$ cat src/rtl/pwm_seq_ctrl_if.sv
// -----------------------------------------------------------------------------
// pwm_seq_ctrl_if
// Bundles the host register bus and the downstream pwm register bus seen by
// pwm_seq_ctrl.
//   address     [3:0]  host register address
//   databi      [7:0]  host write data
//   databo      [7:0]  host read data (registered in the sequencer)
//   cen, wr            host chip enable / write strobe
//   pwm_address [2:0]  pwm register address
//   pwm_databi  [7:0]  pwm write data
//   pwm_cen, pwm_wr    pwm chip enable / write strobe
// Modports: master = bus master (host), slave = sequencer, pwm = pwm block.
// -----------------------------------------------------------------------------
interface pwm_seq_ctrl_if;
    logic [3:0] address;
    logic [7:0] databi;
    logic [7:0] databo;
    logic       cen;
    logic       wr;
    logic [2:0] pwm_address;
    logic [7:0] pwm_databi;
    logic       pwm_cen;
    logic       pwm_wr;

    modport master (
        output address, databi, cen, wr,
        input  databo
    );

    modport slave (
        input  address, databi, cen, wr,
        output databo, pwm_address, pwm_databi, pwm_cen, pwm_wr
    );

    modport pwm (
        input pwm_address, pwm_databi, pwm_cen, pwm_wr
    );
endinterface

$ cat src/rtl/pwm_seq_ctrl.sv
// -----------------------------------------------------------------------------
// pwm_seq_ctrl
// Owns the register bus of one pwm instance. Replays a host-loaded table of
// {Pl, Nl, Ph, Nh} entries as 4-write bursts to pwm addresses 4..7, one entry
// every 4+IVL clocks, and forwards host posted writes (addresses 8..F) to the
// pwm with lower priority than the sequencer.
// Ports:
//   clk  system clock, all logic on posedge
//   rst  asynchronous active-low reset
//   bus  slave side of pwm_seq_ctrl_if (host bus in, databo and pwm_* out)
// -----------------------------------------------------------------------------
module pwm_seq_ctrl #(
    parameter int DEPTH = 8
) (
    input  logic          clk,
    input  logic          rst,
    pwm_seq_ctrl_if.slave bus
);
    localparam int         PW      = $clog2(DEPTH) + 2;
    localparam int         TN      = 4 * DEPTH;
    localparam logic [3:0] DEPTH_L = 4'(DEPTH);
    localparam logic [7:0] ID_VAL  = 8'h02;

    typedef enum logic [1:0] {
        IDLE = 2'd0,
        LOAD = 2'd1,
        WAIT = 2'd2
    } state_t;

    // FSM state
    state_t        state_r, state_s, adv_state_s;
    logic [1:0]    byte_r, byte_s;
    logic [2:0]    idx_r, idx_s, adv_idx_s;
    logic [15:0]   cnt_r, cnt_s;
    logic          adv_done_s, set_done_s, clr_done_s, set_err_s;

    // host-visible registers
    logic          run_r, loop_r, done_r, ovf_r, err_r;
    logic [15:0]   ivl_r;
    logic [PW-1:0] tptr_r;
    logic [3:0]    len_r;
    logic [7:0]    tbl_r [TN];

    // posted write buffer and registered outputs
    logic          pend_r;
    logic [2:0]    pend_addr_r;
    logic [7:0]    pend_data_r;
    logic [7:0]    databo_r, rd_data_s;
    logic [2:0]    pwm_address_r;
    logic [7:0]    pwm_databi_r;
    logic          pwm_we_r;

    // host decode
    logic host_wr_s, host_rd_s, ctrl_wr_s, status_wr_s, tdata_wr_s, post_wr_s;
    logic start_s, abort_s, busy_s;
    logic seq_fire_s, drain_s, bypass_s, ovf_set_s, capture_s;
    logic [PW-1:0] seq_ptr_s;

    assign host_wr_s   = bus.cen & bus.wr;
    assign host_rd_s   = bus.cen & ~bus.wr;
    assign ctrl_wr_s   = host_wr_s & (bus.address == 4'd1);
    assign status_wr_s = host_wr_s & (bus.address == 4'd2);
    assign tdata_wr_s  = host_wr_s & (bus.address == 4'd6);
    assign post_wr_s   = host_wr_s & bus.address[3];
    assign start_s     = ctrl_wr_s & bus.databi[7] & bus.databi[0];
    assign abort_s     = ctrl_wr_s & ~bus.databi[7];
    assign busy_s      = (state_r != IDLE);

    // Sequencer wins the pwm bus whenever the next cycle is a LOAD cycle; the
    // buffer drains otherwise, and an incoming posted write with nothing ahead
    // of it goes straight through without occupying the buffer.
    assign seq_fire_s = (state_s == LOAD);
    assign seq_ptr_s  = PW'({idx_s, byte_s});
    assign drain_s    = pend_r & ~seq_fire_s;
    assign bypass_s   = post_wr_s & ~pend_r & ~seq_fire_s;
    assign ovf_set_s  = post_wr_s & pend_r & ~drain_s;
    assign capture_s  = post_wr_s & ~bypass_s & ~ovf_set_s;

    assign bus.databo      = databo_r;
    assign bus.pwm_address = pwm_address_r;
    assign bus.pwm_databi  = pwm_databi_r;
    assign bus.pwm_cen     = pwm_we_r;
    assign bus.pwm_wr      = pwm_we_r;

    // Where the sequencer goes once the current entry's period has elapsed.
    always_comb begin
        adv_state_s = IDLE;
        adv_idx_s   = idx_r;
        adv_done_s  = 1'b0;
        if (({1'b0, idx_r} + 4'd1) < len_r) begin
            adv_state_s = LOAD;
            adv_idx_s   = idx_r + 3'd1;
        end else if (loop_r) begin
            adv_state_s = LOAD;
            adv_idx_s   = 3'd0;
        end else begin
            adv_state_s = IDLE;
            adv_done_s  = 1'b1;
        end
    end

    // Next-state logic; an abort overrides whatever the FSM would do.
    always_comb begin
        state_s    = state_r;
        byte_s     = byte_r;
        idx_s      = idx_r;
        cnt_s      = cnt_r;
        set_done_s = 1'b0;
        clr_done_s = 1'b0;
        set_err_s  = 1'b0;
        if (abort_s) begin
            state_s = IDLE;
        end else begin
            case (state_r)
                IDLE: begin
                    if (start_s && (len_r == 4'd0)) begin
                        set_err_s = 1'b1;
                    end else if (start_s) begin
                        state_s    = LOAD;
                        byte_s     = 2'd0;
                        idx_s      = 3'd0;
                        clr_done_s = 1'b1;
                    end else begin
                        state_s = IDLE;
                    end
                end
                LOAD: begin
                    if ((byte_r == 2'd3) && (ivl_r == 16'd0)) begin
                        state_s    = adv_state_s;
                        idx_s      = adv_idx_s;
                        byte_s     = 2'd0;
                        set_done_s = adv_done_s;
                    end else if (byte_r == 2'd3) begin
                        state_s = WAIT;
                        cnt_s   = 16'd0;
                    end else begin
                        byte_s = byte_r + 2'd1;
                    end
                end
                WAIT: begin
                    cnt_s = cnt_r + 16'd1;
                    // IVL is compared live so a lowered interval ends WAIT at once.
                    if (({1'b0, cnt_r} + 17'd1) >= {1'b0, ivl_r}) begin
                        state_s    = adv_state_s;
                        idx_s      = adv_idx_s;
                        byte_s     = 2'd0;
                        set_done_s = adv_done_s;
                    end else begin
                        state_s = WAIT;
                    end
                end
                default: state_s = IDLE;
            endcase
        end
    end

    // FSM state registers.
    always_ff @(posedge clk or negedge rst) begin
        if (!rst) begin
            state_r <= IDLE;
            byte_r  <= 2'd0;
            idx_r   <= 3'd0;
            cnt_r   <= 16'd0;
        end else begin
            state_r <= state_s;
            byte_r  <= byte_s;
            idx_r   <= idx_s;
            cnt_r   <= cnt_s;
        end
    end

    // Host configuration registers and sticky status bits (a set in the same
    // cycle as a clearing STATUS write wins so no event is lost).
    always_ff @(posedge clk or negedge rst) begin
        if (!rst) begin
            run_r  <= 1'b0;
            loop_r <= 1'b0;
            done_r <= 1'b0;
            ovf_r  <= 1'b0;
            err_r  <= 1'b0;
            ivl_r  <= 16'd0;
            tptr_r <= '0;
            len_r  <= 4'd0;
        end else begin
            if (ctrl_wr_s) begin
                run_r  <= bus.databi[7];
                loop_r <= bus.databi[6];
            end
            if (set_done_s) begin
                done_r <= 1'b1;
            end else if (clr_done_s || status_wr_s) begin
                done_r <= 1'b0;
            end
            if (ovf_set_s) begin
                ovf_r <= 1'b1;
            end else if (status_wr_s) begin
                ovf_r <= 1'b0;
            end
            if (set_err_s) begin
                err_r <= 1'b1;
            end else if (status_wr_s) begin
                err_r <= 1'b0;
            end
            if (host_wr_s && (bus.address == 4'd3)) begin
                ivl_r[7:0] <= bus.databi;
            end
            if (host_wr_s && (bus.address == 4'd4)) begin
                ivl_r[15:8] <= bus.databi;
            end
            if (host_wr_s && (bus.address == 4'd5)) begin
                tptr_r <= bus.databi[PW-1:0];
            end else if (tdata_wr_s) begin
                tptr_r <= tptr_r + 1'b1;  // wraps naturally at 4*DEPTH
            end
            if (host_wr_s && (bus.address == 4'd7)) begin
                len_r <= (bus.databi[3:0] > DEPTH_L) ? DEPTH_L : bus.databi[3:0];
            end
        end
    end

    // Pulse table storage.
    always_ff @(posedge clk or negedge rst) begin
        if (!rst) begin
            for (int i = 0; i < TN; i++) begin
                tbl_r[i] <= 8'h00;
            end
        end else if (tdata_wr_s) begin
            tbl_r[tptr_r] <= bus.databi;
        end
    end

    // Posted write buffer and the registered pwm bus.
    always_ff @(posedge clk or negedge rst) begin
        if (!rst) begin
            pend_r        <= 1'b0;
            pend_addr_r   <= 3'd0;
            pend_data_r   <= 8'h00;
            pwm_address_r <= 3'd0;
            pwm_databi_r  <= 8'h00;
            pwm_we_r      <= 1'b0;
        end else begin
            if (capture_s) begin
                pend_r      <= 1'b1;
                pend_addr_r <= bus.address[2:0];
                pend_data_r <= bus.databi;
            end else if (drain_s) begin
                pend_r <= 1'b0;
            end
            if (seq_fire_s) begin
                pwm_we_r      <= 1'b1;
                pwm_address_r <= {1'b1, byte_s};
                pwm_databi_r  <= tbl_r[seq_ptr_s];
            end else if (drain_s) begin
                pwm_we_r      <= 1'b1;
                pwm_address_r <= pend_addr_r;
                pwm_databi_r  <= pend_data_r;
            end else if (bypass_s) begin
                pwm_we_r      <= 1'b1;
                pwm_address_r <= bus.address[2:0];
                pwm_databi_r  <= bus.databi;
            end else begin
                pwm_we_r      <= 1'b0;
                pwm_address_r <= 3'd0;
                pwm_databi_r  <= 8'h00;
            end
        end
    end

    // Host read data mux.
    always_comb begin
        rd_data_s = 8'h00;
        case (bus.address)
            4'd0:    rd_data_s = ID_VAL;
            4'd1:    rd_data_s = {run_r, loop_r, 6'd0};
            4'd2:    rd_data_s = {busy_s, done_r, ovf_r, err_r, pend_r, idx_r};
            4'd3:    rd_data_s = ivl_r[7:0];
            4'd4:    rd_data_s = ivl_r[15:8];
            4'd5:    rd_data_s = 8'(tptr_r);
            4'd6:    rd_data_s = tbl_r[tptr_r];
            4'd7:    rd_data_s = {4'd0, len_r};
            default: rd_data_s = 8'h00;
        endcase
    end

    // Registered host read port; zero whenever no read is in progress.
    always_ff @(posedge clk or negedge rst) begin
        if (!rst) begin
            databo_r <= 8'h00;
        end else if (host_rd_s) begin
            databo_r <= rd_data_s;
        end else begin
            databo_r <= 8'h00;
        end
    end
endmodule
$ cat src/flat_wrapper.sv
// flat-port wrapper written by rule: the top's interface ports become plain ports
module pwm_seq_ctrl_flat 
#(
    parameter int DEPTH = 8
)
  (clk, rst, bus_address, bus_databi, bus_cen, bus_wr, bus_databo, bus_pwm_address, bus_pwm_databi, bus_pwm_cen, bus_pwm_wr);
  pwm_seq_ctrl_if bus_i ();
  input  logic clk;
  input  logic rst;
  input wire logic [$bits(bus_i.address)-1:0] bus_address;
  input wire logic [$bits(bus_i.databi)-1:0] bus_databi;
  input wire logic [$bits(bus_i.cen)-1:0] bus_cen;
  input wire logic [$bits(bus_i.wr)-1:0] bus_wr;
  output wire logic [$bits(bus_i.databo)-1:0] bus_databo;
  output wire logic [$bits(bus_i.pwm_address)-1:0] bus_pwm_address;
  output wire logic [$bits(bus_i.pwm_databi)-1:0] bus_pwm_databi;
  output wire logic [$bits(bus_i.pwm_cen)-1:0] bus_pwm_cen;
  output wire logic [$bits(bus_i.pwm_wr)-1:0] bus_pwm_wr;
  assign bus_i.address = bus_address;
  assign bus_i.databi = bus_databi;
  assign bus_i.cen = bus_cen;
  assign bus_i.wr = bus_wr;
  assign bus_databo = bus_i.databo;
  assign bus_pwm_address = bus_i.pwm_address;
  assign bus_pwm_databi = bus_i.pwm_databi;
  assign bus_pwm_cen = bus_i.pwm_cen;
  assign bus_pwm_wr = bus_i.pwm_wr;
  pwm_seq_ctrl #(.DEPTH(DEPTH)) u_core (.clk(clk), .rst(rst), .bus(bus_i));
endmodule
$ cat config.mk
export PLATFORM = ihp-sg13g2
export DESIGN_NAME = pwm_seq_ctrl_flat
export DESIGN_NICKNAME = d
export VERILOG_FILES = /design/src/rtl/pwm_seq_ctrl_if.sv /design/src/rtl/pwm_seq_ctrl.sv /design/src/flat_wrapper.sv
export SDC_FILE = /design/constraint.sdc
export NUM_CORES = 1
export LEC_CHECK = 0
export ABC_CLOCK_PERIOD_IN_PS = 6900
export BUFFER_PORTS_ARGS = -buffer_cell sg13g2_buf_1
export CORE_UTILIZATION = 65
export CTS_CLUSTER_DIAMETER = 30
export DETAILED_ROUTE_END_ITERATION = 10
export PLACE_DENSITY = 0.9
export SYNTH_ARGS = -nofsm -noshare
export SYNTH_HDL_FRONTEND = slang
export SYNTH_SLANG_ARGS = --single-unit
export TNS_END_PERCENT = 1
$ cat constraint.sdc
create_clock -name clk -period 6.9 [get_ports clk]
set_clock_uncertainty 0.1 [all_clocks]
set_input_delay 0.69 -clock clk [delete_from_list [all_inputs] [get_ports clk]]
set_output_delay 0.69 -clock clk [all_outputs]
set_load 0.01 [all_outputs]
* Word level (Yosys, flattened, before mapping)
Cells that the tools add are included.
Operators by class: reductions and logical operators 20, add/subtract/negate cells 6, eq/ne operators 13, bitwise operators 26, muxes and demuxes 70, magnitude comparators 6
Operator list (count):
- $bwmux 256 | 1
- $bmux 8 s5 | 2
- $mux 8 | 9
- $pmux 8 s8 | 1
- $demux 8 s5 | 1
- $mux 16 | 2
- $pmux 16 s2 | 1
- $mux 3 | 10
- $mux 1 | 25
- $mux 2 | 11
- $add 16x1->17 const B | 1
- $ge 17x16->1 | 1
- $add 16x1->16 const B | 1
- $and 1x1->1 | 16
- $eq 4x3->1 const B | 4
- $logic_not 16->1 | 1
- $reduce_bool 2->1 | 7
- $ge 6x6->1 const B | 2
- $not 5->6 | 2
- $pmux 2 s3 | 2
- $mux 5 | 2
- $pmux 3 s3 | 1
- $eq 4x2->1 const B | 2
- $logic_not 4->1 | 2
- other kinds (19) | 34
Storage, ports and cells: bits in registers 341, input bits 16, output and inout port bits 21

* Depth between registers and ports, before layout
Gate-level depths: netlist (run 1).
depth in word-level cells 16, gate-level depth with buffers 21

* Worst setup path after synthesis (run 1)
OpenSTA, ideal clock, no wires.
kind input to register, from in bus_address[3], to reg u_core.pwm_databi_r[5], in the netlist u_core.bus.pwm_databi[5], slack 4.321 ns, cell stages on the path 18, buffers on the path 5, data arrival time 2.341 ns, path through buf_1 -> nor2_1 -> and4_1 -> buf_1 -> a21oi_1 -> nor2_1 -> a21oi_1 -> nor4_1 -> o21ai_1 -> buf_8 -> nand2_2 -> inv_4 -> buf_16 -> buf_16 -> mux4_1 -> o21ai_1 -> or3_1 -> a221oi_1
On the way: longest elaborated chain between the ends 14
RTL lines:
- start, declared | RTL line flat_wrapper.sv:10 | input wire logic [$bits(bus_i.address)-1:0] bus_address;
- branches (longest 13 deep; another with $bmux 8 s5)
- $mux 8 (*) | RTL line pwm_seq_ctrl.sv:249 | if (seq_fire_s) begin
- end signal, assigned | RTL line pwm_seq_ctrl.sv:252 | pwm_databi_r <= tbl_r[seq_ptr_s];
- end signal, assigned | RTL line pwm_seq_ctrl.sv:256 | pwm_databi_r <= pend_data_r;
- end signal, assigned | RTL line pwm_seq_ctrl.sv:260 | pwm_databi_r <= bus.databi;
- end, declared | RTL line pwm_seq_ctrl.sv:50 | logic [7:0] pwm_databi_r;
Every way passes the cells marked *. The select of a mux whose other input is x is not followed. A chain may end at the register's enable or synchronous reset.

* Final worst setup path (run 1)
from reg u_core.cnt_r[6], to reg u_core.pwm_databi_r[6], in the netlist u_core.bus.pwm_databi[6]
On the way: longest elaborated chain between the ends 11
RTL lines:
- start, declared | RTL line pwm_seq_ctrl.sv:34 | logic [15:0] cnt_r, cnt_s;
- start signal, assigned | RTL line pwm_seq_ctrl.sv:168 | cnt_r <= cnt_s;
- $add 16x1->17 (*) | RTL line pwm_seq_ctrl.sv:143 | if (({1'b0, cnt_r} + 17'd1) >= {1'b0, ivl_r}) begin
- $ge 17x16->1 (*) | RTL line pwm_seq_ctrl.sv:143
- branches (longest 8 deep; another with $bmux 8 s5)
- $mux 8 (*) | RTL line pwm_seq_ctrl.sv:249
Marked as above.

==> results of run 1 <==
-- metrics by stage --
step | hold slack [ns] | instances
2_1_floorplan | 0.1636 | 1728
3_3_place_gp | 0.1899 | 1740
3_5_place_dp | 0.1911 | 1740
4_1_cts | 0.2021 | 1894
5_1_grt | 0.2228 | 1894
6_report | 0.2003 | 1894
-- registers in the layout, indices dropped and copies added, names as in the netlist, 2 cells and up --
name / flops
u_core.cnt_r: 16
u_core.tbl_r: 256
u_core.state_r: 2
u_core.tptr_r: 5
u_core.byte_r: 2
u_core.pend_addr_r: 3
u_core.len_r: 4
u_core.bus.pwm_address: 3
u_core.bus.databo: 8
u_core.ivl_r: 16
u_core.bus.pwm_databi: 8
u_core.idx_r: 3
u_core.pend_data_r: 8
-- worst max-delay path by stage --
stage	startpoint	to	depth (start not counted)
floorplan	bus_address[3]	u_core.bus.pwm_databi[5]$_DFF_PN0_	18
global placement	u_core.cnt_r[2]$_DFFE_PN0P_	u_core.bus.pwm_databi[3]$_DFF_PN0_	17
detailed placement	bus_address[0]	u_core.bus.pwm_databi[2]$_DFF_PN0_	17
CTS	u_core.cnt_r[6]$_DFFE_PN0P_	u_core.bus.pwm_databi[6]$_DFF_PN0_	19
global route	u_core.cnt_r[6]$_DFFE_PN0P_	u_core.bus.pwm_databi[2]$_DFF_PN0_	20
finish	u_core.cnt_r[6]$_DFFE_PN0P_	u_core.bus.pwm_databi[6]$_DFF_PN0_	19
-- routing by layer --
metal,wire length (um),global-route usage [%]
Metal5,705,0.01888
Metal4,15740,4.481
Metal2,40850,40.85
Metal3,36270,22.44
-- Yosys cell counts (33+ instances only) --
| master | count |
|---|---|
| a22oi_1 | 38 |
| a221oi_1 | 33 |
| nand3_1 | 37 |
| nor3_1 | 36 |
| mux4_1 | 110 |
| a21oi_1 | 68 |
| dfrbpq_1 | 341 |
| a21o_1 | 33 |
| nand2_1 | 88 |
| inv_1 | 44 |
| o21ai_1 | 100 |
| nor2_1 | 65 |
| mux2_1 | 348 |
| buf_1 | 163 |
-- power by group through the flow --
| stage | registers [uW] | clock network [uW] | logic (uW) |
|---|---|---|---|
| finish | 2830 | 3190 | 719 |
| floorplan | 2810 | 0 | 560 |
| detailed placement | 2840 | 0 | 664 |
| global route | 2840 | 3250 | 737 |
| global placement | 2840 | 0 | 650 |
| CTS | 2830 | 3160 | 699 |
-- final cells by class --
| cell class | count | area [um^2] |
|---|---|---|
| clock buffer | 113 | 4864 |
| clock inverter | 41 | 313.9 |
| fill | 1683 | 13560 |
| inverter | 47 | 268.5 |
| multi-input combinational | 1109 | 16760 |
| sequential | 341 | 16710 |
| timing repair buffer | 243 | 1764 |
-- cell families after synthesis --
| family | Yosys count | share of synthesized area, % |
|---|---|---|
| AOI/OAI and AO/OA | 274 | 7.931 |
| buffers and inverters | 278 | 7.317 |
| DFF | 341 | 46.27 |
| xor gates and xnor gates | 3 | 0.1206 |
| and+or+nand+nor | 374 | 9.271 |
| muxes | 458 | 29.10 |
-- worst max-delay path, stage by stage (launching register included) --
cell	delay [ns]
dfrbpq_1	0.20
buf_1	0.14
buf_1	0.15
nand4_1	0.23
nor4_1	0.20
a21o_1	0.14
nor4_2	0.07
a221oi_1	0.16
o21ai_1	0.16
o21ai_1	0.25
nand2_2	0.27
inv_4	0.07
buf_1	0.22
buf_1	0.32
buf_1	0.40
buf_1	0.38
mux4_1	0.32
mux2_1	0.13
a21oi_1	0.13
a221oi_1	0.14
==> impl_metrics.py, run 1 <==
metrics = {
    "critical_path": {
        "crit_path_start_kind": "register",
        "r2r_start": "u_core.cnt_r[6]$_DFFE_PN0P_",
        "crit_type": "reg -> reg",
        "arrival_ns": 4.46,
        "critPathMaxFanout": 8,
        "reg2regPathDepth": 19,
        "end_kind": "register",
        "r2r_slack_ns": 2.60,
        "r2r-end": "u_core.bus.pwm_databi[6]$_DFF_PN0_",
        "worst_ep_required_time_ns": 7.06,
    },
    "min_path": {
        "min_path_type": "reg -> reg",
        "hp-start": "u_core.done_r$_DFFE_PN0P_",
        "whs_path_depth": 2,
        "hold_path_end": "u_core.done_r$_DFFE_PN0P_",
    },
    "sta": {
        "drv_fanout": 1,
        "fmaxAchievable_mhz": 232.3,
        "rsz0062_at_grt": "no",
        "setup_viol": 0,
        "maxSlewHeadroom_pct": 68.75,
        "finalMaxSlewViolations": 0,
        "worst_pin_slew_ns": 0.7836,
        "setup_ws_ns": 2.596,
        "min_period_ns": 4.304,
        "period_share_pct": 62.38,
        "tns_ns": 0,
        "finalHoldViolations": 0,
    },
    "logic_synthesis": {
        "syn_avg_cell_area_um2": 20.90,
        "ys_warn_count": 1,
        "netlist.top_cell.by_area": "dfrbpq_1",
        "synth.top_cell.area_share_pct": 46.27,
        "synthCells": 1728,
        "synth_ff_type": "dfrbpq_1",
        "yosys-top-cells-area": "dfrbpq_1, mux2_1, mux4_1",
        "ys_seq_area_share_pct": 46.27,
        "synth_cell_type_count": 39,
        "synth.net_count": 1744,
        "synth_area_um2": 36110,
        "synth_seq_cells": 341,
    },
    "floorplan": {
        "io_pins": 37,
        "rows": 61,
        "die_w_um": 270.7,
        "coreArea_um2": 54230,
        "tap-cell-count": 0,
        "die-area_um2": 73280,
        "start_util_pct": 66.58,
        "die_h_um": 270.7,
    },
    "final_layout": {
        "final_core_util_pct": 75.01,
        "post-route-cell-area_um2": 40680,
        "final_layout_size_suffix_gt1_share_pct": 8.501,
        "antenna_cells": 0,
        "final_common_cell": "mux2_1",
        "nets": 1853,
        "syn_to_final_growth_pct": 12.65,
        "layout_common_cells": "mux2_1, dfrbpq_1, buf_1",
    },
    "grt": {
        "grt_overflow": 0,
        "antenna_found_initial": 0,
        "grt_max_degree": 17,
        "grt_pass1_vias": 16020,
        "grt_pass1_wl_um": 136000,
        "grt_util_all_layers_pct": 16.36,
    },
    "clocking": {
        "clkTransAtPathRegs_ns": 0.02,
        "cts_tree": "done",
        "clock_sinks": 341,
        "cts_root_buf": "buf_8",
        "clock_path_buffers": 3,
        "htreeDepth": 4,
        "clk_latency_ns": 0.41,
        "cts_buffers": 95,
        "postCtsSetupRepairBufs": 0,
        "postCtsHoldBufs": 0,
        "post_cts_resized": 0,
    },
    "detailed_routing": {
        "drc": 0,
        "dr.pass1.iters": 7,
        "num_vias": 17020,
        "avgRoutedWirePerCell_um": 49.40,
        "drt_first_iter_violations": 2082,
        "drt_wl_total_um": 93570,
        "ant_nets": 0,
        "via_per_inst": 8.986,
    },
    "pwr": {
        "p_total_uw": 6740,
        "p_seq_share_pct": 42.0,
        "pwr_density_cell_nw_per_um2": 165.7,
        "p_leak_uw": 1.265,
        "p_sw_uw": 1309,
        "p_int_uw": 5430,
        "power_frac_comb_pct": 10.7,
        "power.share.switching_pct": 19.42,
        "ir_drop_mv": 1.463,
        "power_frac_clock_pct": 47.3,
    },
    "flow_run": {
        "drv_cap": 0,
    },
    "placement": {
        "gp_congestion": 0.5395,
        "placed_area_um2": 35500,
        "pre_cts_ws_ns": 2.917,
        "dp_hpwl_um": 56900,
        "numPortBuffers": 36,
    },
    "run_status": {
        "violations": "max-fanout violations",
        "status": "finished, violations left",
    },
}
No activity file was read; power rests on OpenSTA's default activity.
==> run 2, diff against run 1 <==
- ABC_CLOCK_PERIOD_IN_PS: 6900 -> 4200
- CORE_UTILIZATION: 65 -> 63
- PLACE_DENSITY: 0.9 -> 0.88
- clock period: 6.9 -> 4.2 ns (I/O delays scaled with it)
==> run 2 against run 1 <==
Against the previous run: the flow still finishes with violations (max-fanout violations); power up 79%; worst hold slack got worse by 0.0045 ns; wire length rose by 6.9%; setup slack worse by 2.5 ns; critical endpoint is now u_core.bus.pwm_databi[3]$_DFF_PN0_; highest routed layer unchanged.
==> impl_metrics.py, run 2 (synthesized netlist as in run 1, its figures left out) <==
metrics = {
    "sta": {
        "rsz0062_at_grt": "no",
        "drv_fanout": 1,
        "worst_pin_slew_ns": 0.8148,
        "holdWs_ns": 0.1958,
        "min_period_ns": 4.062,
        "maxSlewHeadroom_pct": 67.50,
        "setup_viol": 0,
        "tns_ns": 0,
        "finalHoldViolations": 0,
        "fmaxAchievable_mhz": 246.2,
        "period_share_pct": 96.72,
        "finalMaxSlewViolations": 0,
    },
    "floorplan": {
        "tap-cell-count": 0,
        "die_h_um": 274.4,
        "io_pins": 37,
        "coreArea_um2": 56020,
        "rows": 62,
        "start_util_pct": 64.45,
        "die-area_um2": 75300,
        "die_w_um": 274.4,
    },
    "pwr": {
        "p_total_uw": 12050,
        "p_leak_uw": 1.336,
        "pwr_density_cell_nw_per_um2": 288.8,
        "power_frac_comb_pct": 10.0,
        "ir_drop_mv": 5.290,
        "p_int_uw": 9689,
        "p_sw_uw": 2358,
        "power.share.switching_pct": 19.57,
        "p_seq_share_pct": 38.6,
        "power_frac_clock_pct": 51.4,
    },
    "detailed_routing": {
        "metal2_length_um": 43020,
        "dr.pass1.iters": 5,
        "avgRoutedWirePerCell_um": 52.08,
        "num_vias": 17630,
        "drt_wl_total_um": 100000,
        "wl_metal4_um": 18220,
        "wl_metal3_um": 37420,
        "via_per_inst": 9.175,
        "drt_first_iter_violations": 2328,
        "drc": 0,
        "ant_nets": 0,
    },
    "grt": {
        "antenna_found_initial": 0,
        "grt_pass1_vias": 16580,
        "grt_pass1_wl_um": 144300,
        "use_metal2_pct": 41.74,
        "grt_util_all_layers_pct": 16.86,
        "grt-busiest-layer": "Metal2",
        "grt_max_degree": 17,
        "grtUsagemetal4_pct": 5.754,
        "metal3_usage_pct": 22.29,
        "grt_overflow": 0,
    },
    "final_layout": {
        "nets": 1861,
        "largestRegisters": "u_core.tbl_r: 256 flops, u_core.cnt_r: 16 flops, u_core.ivl_r: 16 flops",
        "final_common_cell": "mux2_1",
        "layout_common_cells": "mux2_1, dfrbpq_1, buf_1",
        "largest_register": "u_core.tbl_r",
        "regArea_um2": 16710,
        "antenna_cells": 0,
        "final_layout_size_suffix_gt1_share_pct": 9.787,
        "fillers": 1760,
        "multi_input_area_um2": 16760,
        "post-route-cell-area_um2": 41730,
        "syn_to_final_growth_pct": 15.56,
        "largest_register_ffs": 256,
    },
    "clocking": {
        "clk_latency_ns": 0.41,
        "post_cts_resized": 0,
        "clkTransAtPathRegs_ns": 0.03,
        "clock_path_buffers": 3,
        "cts_root_buf": "buf_8",
        "postCtsSetupRepairBufs": 0,
        "clock_sinks": 341,
        "postCtsHoldBufs": 0,
        "cts_buffers": 100,
        "htreeDepth": 4,
        "cts_tree": "done",
    },
    "critical_path": {
        "r2r_slack_ns": 0.14,
        "r2r-end": "u_core.bus.pwm_databi[3]$_DFF_PN0_",
        "crit_type": "reg -> reg",
        "r2r_start": "u_core.cnt_r[1]$_DFFE_PN0P_",
        "end_kind": "register",
        "arrival_ns": 4.21,
        "crit_path_start_kind": "register",
        "worst_ep_required_time_ns": 4.35,
        "critPathMaxFanout": 8,
        "reg2regPathDepth": 16,
    },
    "min_path": {
        "hp-start": "u_core.ovf_r$_DFFE_PN0P_",
        "hold_path_end": "u_core.ovf_r$_DFFE_PN0P_",
        "min_path_type": "reg -> reg",
        "whs_path_depth": 2,
    },
    "placement": {
        "numPortBuffers": 36,
        "placed_area_um2": 35530,
        "gp_congestion": 0.5414,
        "dp_hpwl_um": 56300,
    },
    "run_status": {
        "violations": "max-fanout violations",
        "status": "finished, violations left",
    },
    "flow_run": {
        "drv_cap": 0,
    },
}
## run 2: power groups by stage
stage / combinational, uW / sequential (uW) / clock (uW)
floorplan: 920 / 4610 / 0
global placement: 1070 / 4660 / 0
detailed placement: 1090 / 4670 / 0
CTS: 1160 / 4650 / 6150
global route: 1220 / 4660 / 6300
finish: 1200 / 4650 / 6200
## run 2: how the worst max path moves through the flow
stage	from	endpoint
3_3_place_gp	u_core.cnt_r[2]$_DFFE_PN0P_	u_core.bus.pwm_databi[2]$_DFF_PN0_
4_1_cts	u_core.cnt_r[2]$_DFFE_PN0P_	u_core.bus.pwm_databi[3]$_DFF_PN0_
5_1_grt	u_core.cnt_r[2]$_DFFE_PN0P_	u_core.bus.pwm_databi[3]$_DFF_PN0_
2_1_floorplan	u_core.cnt_r[5]$_DFFE_PN0P_	u_core.bus.pwm_databi[0]$_DFF_PN0_
3_5_place_dp	u_core.cnt_r[2]$_DFFE_PN0P_	u_core.bus.pwm_databi[2]$_DFF_PN0_
6_report	u_core.cnt_r[1]$_DFFE_PN0P_	u_core.bus.pwm_databi[3]$_DFF_PN0_
## run 2: through the flow
stage                     setup WS (ns)  utilization [%]  std cells
after floorplan                   1.779                -       1728
after global routing            0.04323            74.48       1921
final                            0.1376            74.48       1921
after detailed placement         0.6644            63.42       1743
after global placement           0.8053            63.42       1743
after CTS                        0.2864            74.48       1921
## run 2: cell type report
cell class                 instances  share of cell area [%]
multi-input combinational       1109                   40.17
sequential                       341                   40.04
clock buffer                     136                   14.11
timing repair buffer             246                   4.305
clock inverter                    42                  0.7392
inverter                          47                  0.6436
## run 2: critical path: stages, from the launching register on
cell and delay [ns]:
dfrbpq_1 0.27, and3_2 0.20, buf_1 0.17, nand4_1 0.38, or2_1 0.20, a21o_1 0.14
a221oi_1 0.27, nor4_1 0.12, o21ai_1 0.11, nand2_2 0.24, inv_4 0.08, buf_1 0.32
buf_1 0.38, buf_1 0.37, mux4_1 0.18, a21oi_1 0.12, a221oi_1 0.24
## run 2: layer usage
metal / vias up / share of wire (%)
Metal5: - / 1.4
Metal1: 6981 / -
Metal3: 2041 / 37
Metal2: 8439 / 43
Metal4: 165 / 18
==> run 3, diff against run 2 <==
- GPL_TIMING_DRIVEN: not set -> 0
- RECOVER_POWER: not set -> 100
==> run 3 against run 2 <==
Against the previous run: critical endpoint is now u_core.bus.pwm_databi[1]$_DFF_PN0_; largest cell class unchanged; fmax shrank 0.25%; sequential power down 0.9%; design area increased by 4.1%; the flow still finishes with violations (max-fanout violations); critical path type unchanged.
==> impl_metrics.py, run 3 (synthesized netlist as in run 1, its figures left out) <==
metrics = {
    "run_status": {
        "status": "finished, violations left",
        "violations": "max-fanout violations",
    },
    "floorplan": {
        "rows": 62,
        "die_w_um": 274.4,
        "tap-cell-count": 0,
        "start_util_pct": 64.45,
        "io_pins": 37,
        "die_h_um": 274.4,
        "coreArea_um2": 56020,
        "die-area_um2": 75300,
    },
    "min_path": {
        "hold_path_end": "u_core.ivl_r[5]$_DFFE_PN0P_",
        "hp-start": "bus_databi[5]",
        "whs_path_depth": 3,
        "min_path_type": "in -> reg",
    },
    "sta": {
        "rsz0062_at_grt": "no",
        "maxSlewHeadroom_pct": 76.01,
        "finalMaxSlewViolations": 0,
        "worst_pin_slew_ns": 0.6015,
        "finalHoldViolations": 0,
        "setup_viol": 0,
        "period_share_pct": 96.96,
        "drv_fanout": 1,
        "fmaxAchievable_mhz": 245.6,
        "min_period_ns": 4.072,
    },
    "clocking": {
        "clkTransAtPathRegs_ns": 0.02,
        "clock_sinks": 341,
        "clock_path_buffers": 3,
        "htreeDepth": 4,
        "cts_root_buf": "buf_8",
        "cts_tree": "done",
        "clk_latency_ns": 0.42,
        "cts_buffers": 105,
    },
    "detailed_routing": {
        "num_vias": 19010,
        "via_per_inst": 9.011,
        "drt_first_iter_violations": 2741,
        "ant_nets": 0,
        "dr.pass1.iters": 5,
        "drc": 0,
        "wl_metal4_um": 23640,
        "avgRoutedWirePerCell_um": 54.67,
        "highest_layer": "Metal5",
        "metal2_length_um": 46050,
        "wl_metal3_um": 42770,
        "drt_wl_total_um": 115400,
    },
    "final_layout": {
        "final_layout_size_suffix_gt1_share_pct": 11.85,
        "final_common_cell": "buf_1",
        "largest_register": "u_core.tbl_r",
        "fillers": 1712,
        "largestRegisters": "u_core.tbl_r: 256 flops, u_core.cnt_r: 16 flops, u_core.ivl_r: 16 flops",
        "layout_common_cells": "buf_1, mux2_1, dfrbpq_1",
        "largest_register_ffs": 256,
        "regArea_um2": 16710,
        "multi_input_area_um2": 16760,
        "final_core_util_pct": 77.56,
        "nets": 2057,
        "syn_to_final_growth_pct": 20.33,
    },
    "grt": {
        "grt_pass1_wl_um": 161500,
        "antenna_found_initial": 0,
        "grt_pass1_vias": 17600,
        "grt_util_all_layers_pct": 19.43,
        "grt_max_degree": 17,
        "grt_overflow": 0,
    },
    "placement": {
        "gp_congestion": 0.5654,
        "dp_hpwl_um": 70700,
        "numPortBuffers": 27,
    },
    "pwr": {
        "p_total_uw": 11940,
        "p_leak_uw": 1.248,
        "ir_drop_mv": 3.367,
        "pwr_density_cell_nw_per_um2": 274.8,
    },
    "critical_path": {
        "reg2regPathDepth": 22,
        "critPathMaxFanout": 8,
        "arrival_ns": 4.15,
        "r2r_slack_ns": 0.13,
        "crit_path_start_kind": "register",
        "end_kind": "register",
        "crit_type": "reg -> reg",
        "worst_ep_required_time_ns": 4.28,
        "r2r-end": "u_core.bus.pwm_databi[1]$_DFF_PN0_",
        "r2r_start": "u_core.cnt_r[0]$_DFFE_PN0P_",
    },
    "flow_run": {
        "drv_cap": 0,
    },
}
[run 3: how the worst max path moves through the flow]
stage / from / to / slack, ns / cells past startpoint
2_1_floorplan: u_core.cnt_r[5]$_DFFE_PN0P_ / u_core.bus.pwm_databi[0]$_DFF_PN0_ / 1.78 / 20
3_3_place_gp: rst / u_core.cnt_r[13]$_DFFE_PN0P_ / -4.23 / 1
3_5_place_dp: u_core.cnt_r[0]$_DFFE_PN0P_ / u_core.bus.pwm_databi[1]$_DFF_PN0_ / -0.12 / 24
4_1_cts: u_core.cnt_r[0]$_DFFE_PN0P_ / u_core.bus.pwm_databi[1]$_DFF_PN0_ / 0.01 / 25
5_1_grt: u_core.cnt_r[0]$_DFFE_PN0P_ / u_core.bus.pwm_databi[1]$_DFF_PN0_ / 0.02 / 25
6_report: u_core.cnt_r[0]$_DFFE_PN0P_ / u_core.bus.pwm_databi[1]$_DFF_PN0_ / 0.13 / 22
[run 3: layout make-up]
cell class / count / share of cell area, %
multi-input combinational: 1109 / 38.58
sequential: 341 / 38.45
clock buffer: 129 / 12.72
buffer: 231 / 5.345
timing repair buffer: 206 / 3.508
clock inverter: 46 / 0.7809
inverter: 47 / 0.6139
antenna: 1 / 0.01253
[run 3: critical path, stage by stage (launching register included)]
cell,delay [ns]
dfrbpq_1,0.19
buf_8,0.08
buf_1,0.15
and3_2,0.19
buf_8,0.08
buf_2,0.12
nand4_1,0.12
buf_1,0.14
a21o_1,0.15
nor3_1,0.20
a21o_1,0.18
a221oi_1,0.06
a21oi_1,0.14
o21ai_1,0.19
nand2_2,0.07
buf_4,0.12
buf_8,0.09
buf_1,0.25
buf_4,0.21
buf_1,0.34
mux2_1,0.21
a22oi_1,0.08
a221oi_1,0.37
[run 3: layer usage]
metal	vias to the layer above	track usage, %
Metal4	248	8.651
Metal5	-	1.298
Metal2	8997	45.18
Metal3	2395	25.50
Metal1	7373	-
[run 3: through the flow]
| stage | worst slack [ns] | hold slack (ns) | instance area (um^2) | instances | setup TNS [ns] |
|---|---|---|---|---|---|
| after CTS | 0.01369 | 0.1007 | 43460 | 2107 | 0 |
| after detailed placement | -0.1184 | 0.1892 | 37590 | 1932 | -0.1395 |
| after floorplan | 1.779 | 0.1636 | 36110 | 1728 | 0 |
| after global routing | 0.01665 | 0.1033 | 43440 | 2109 | 0 |
| after global placement | -4.232 | 0.1830 | 36300 | 1755 | -1404.27 |
| final | 0.1275 | 0.1210 | 43450 | 2110 | 0 |
[run 3: what timing repair did]
item / in CTS / in global routing
resized for setup: 4 / 10
pin swaps: 2 / 4
endpoints found under the setup margin: 6 / 7
setup buffers: 0 / 2
hold buffers: 0 / 0
[run 3: report_power, final]
group | switching, uW | internal (uW)
Clock | 1650 | 4240
Combinational | 732 | 700
Sequential | 65.4 | 4550
Total | 2450 | 9490
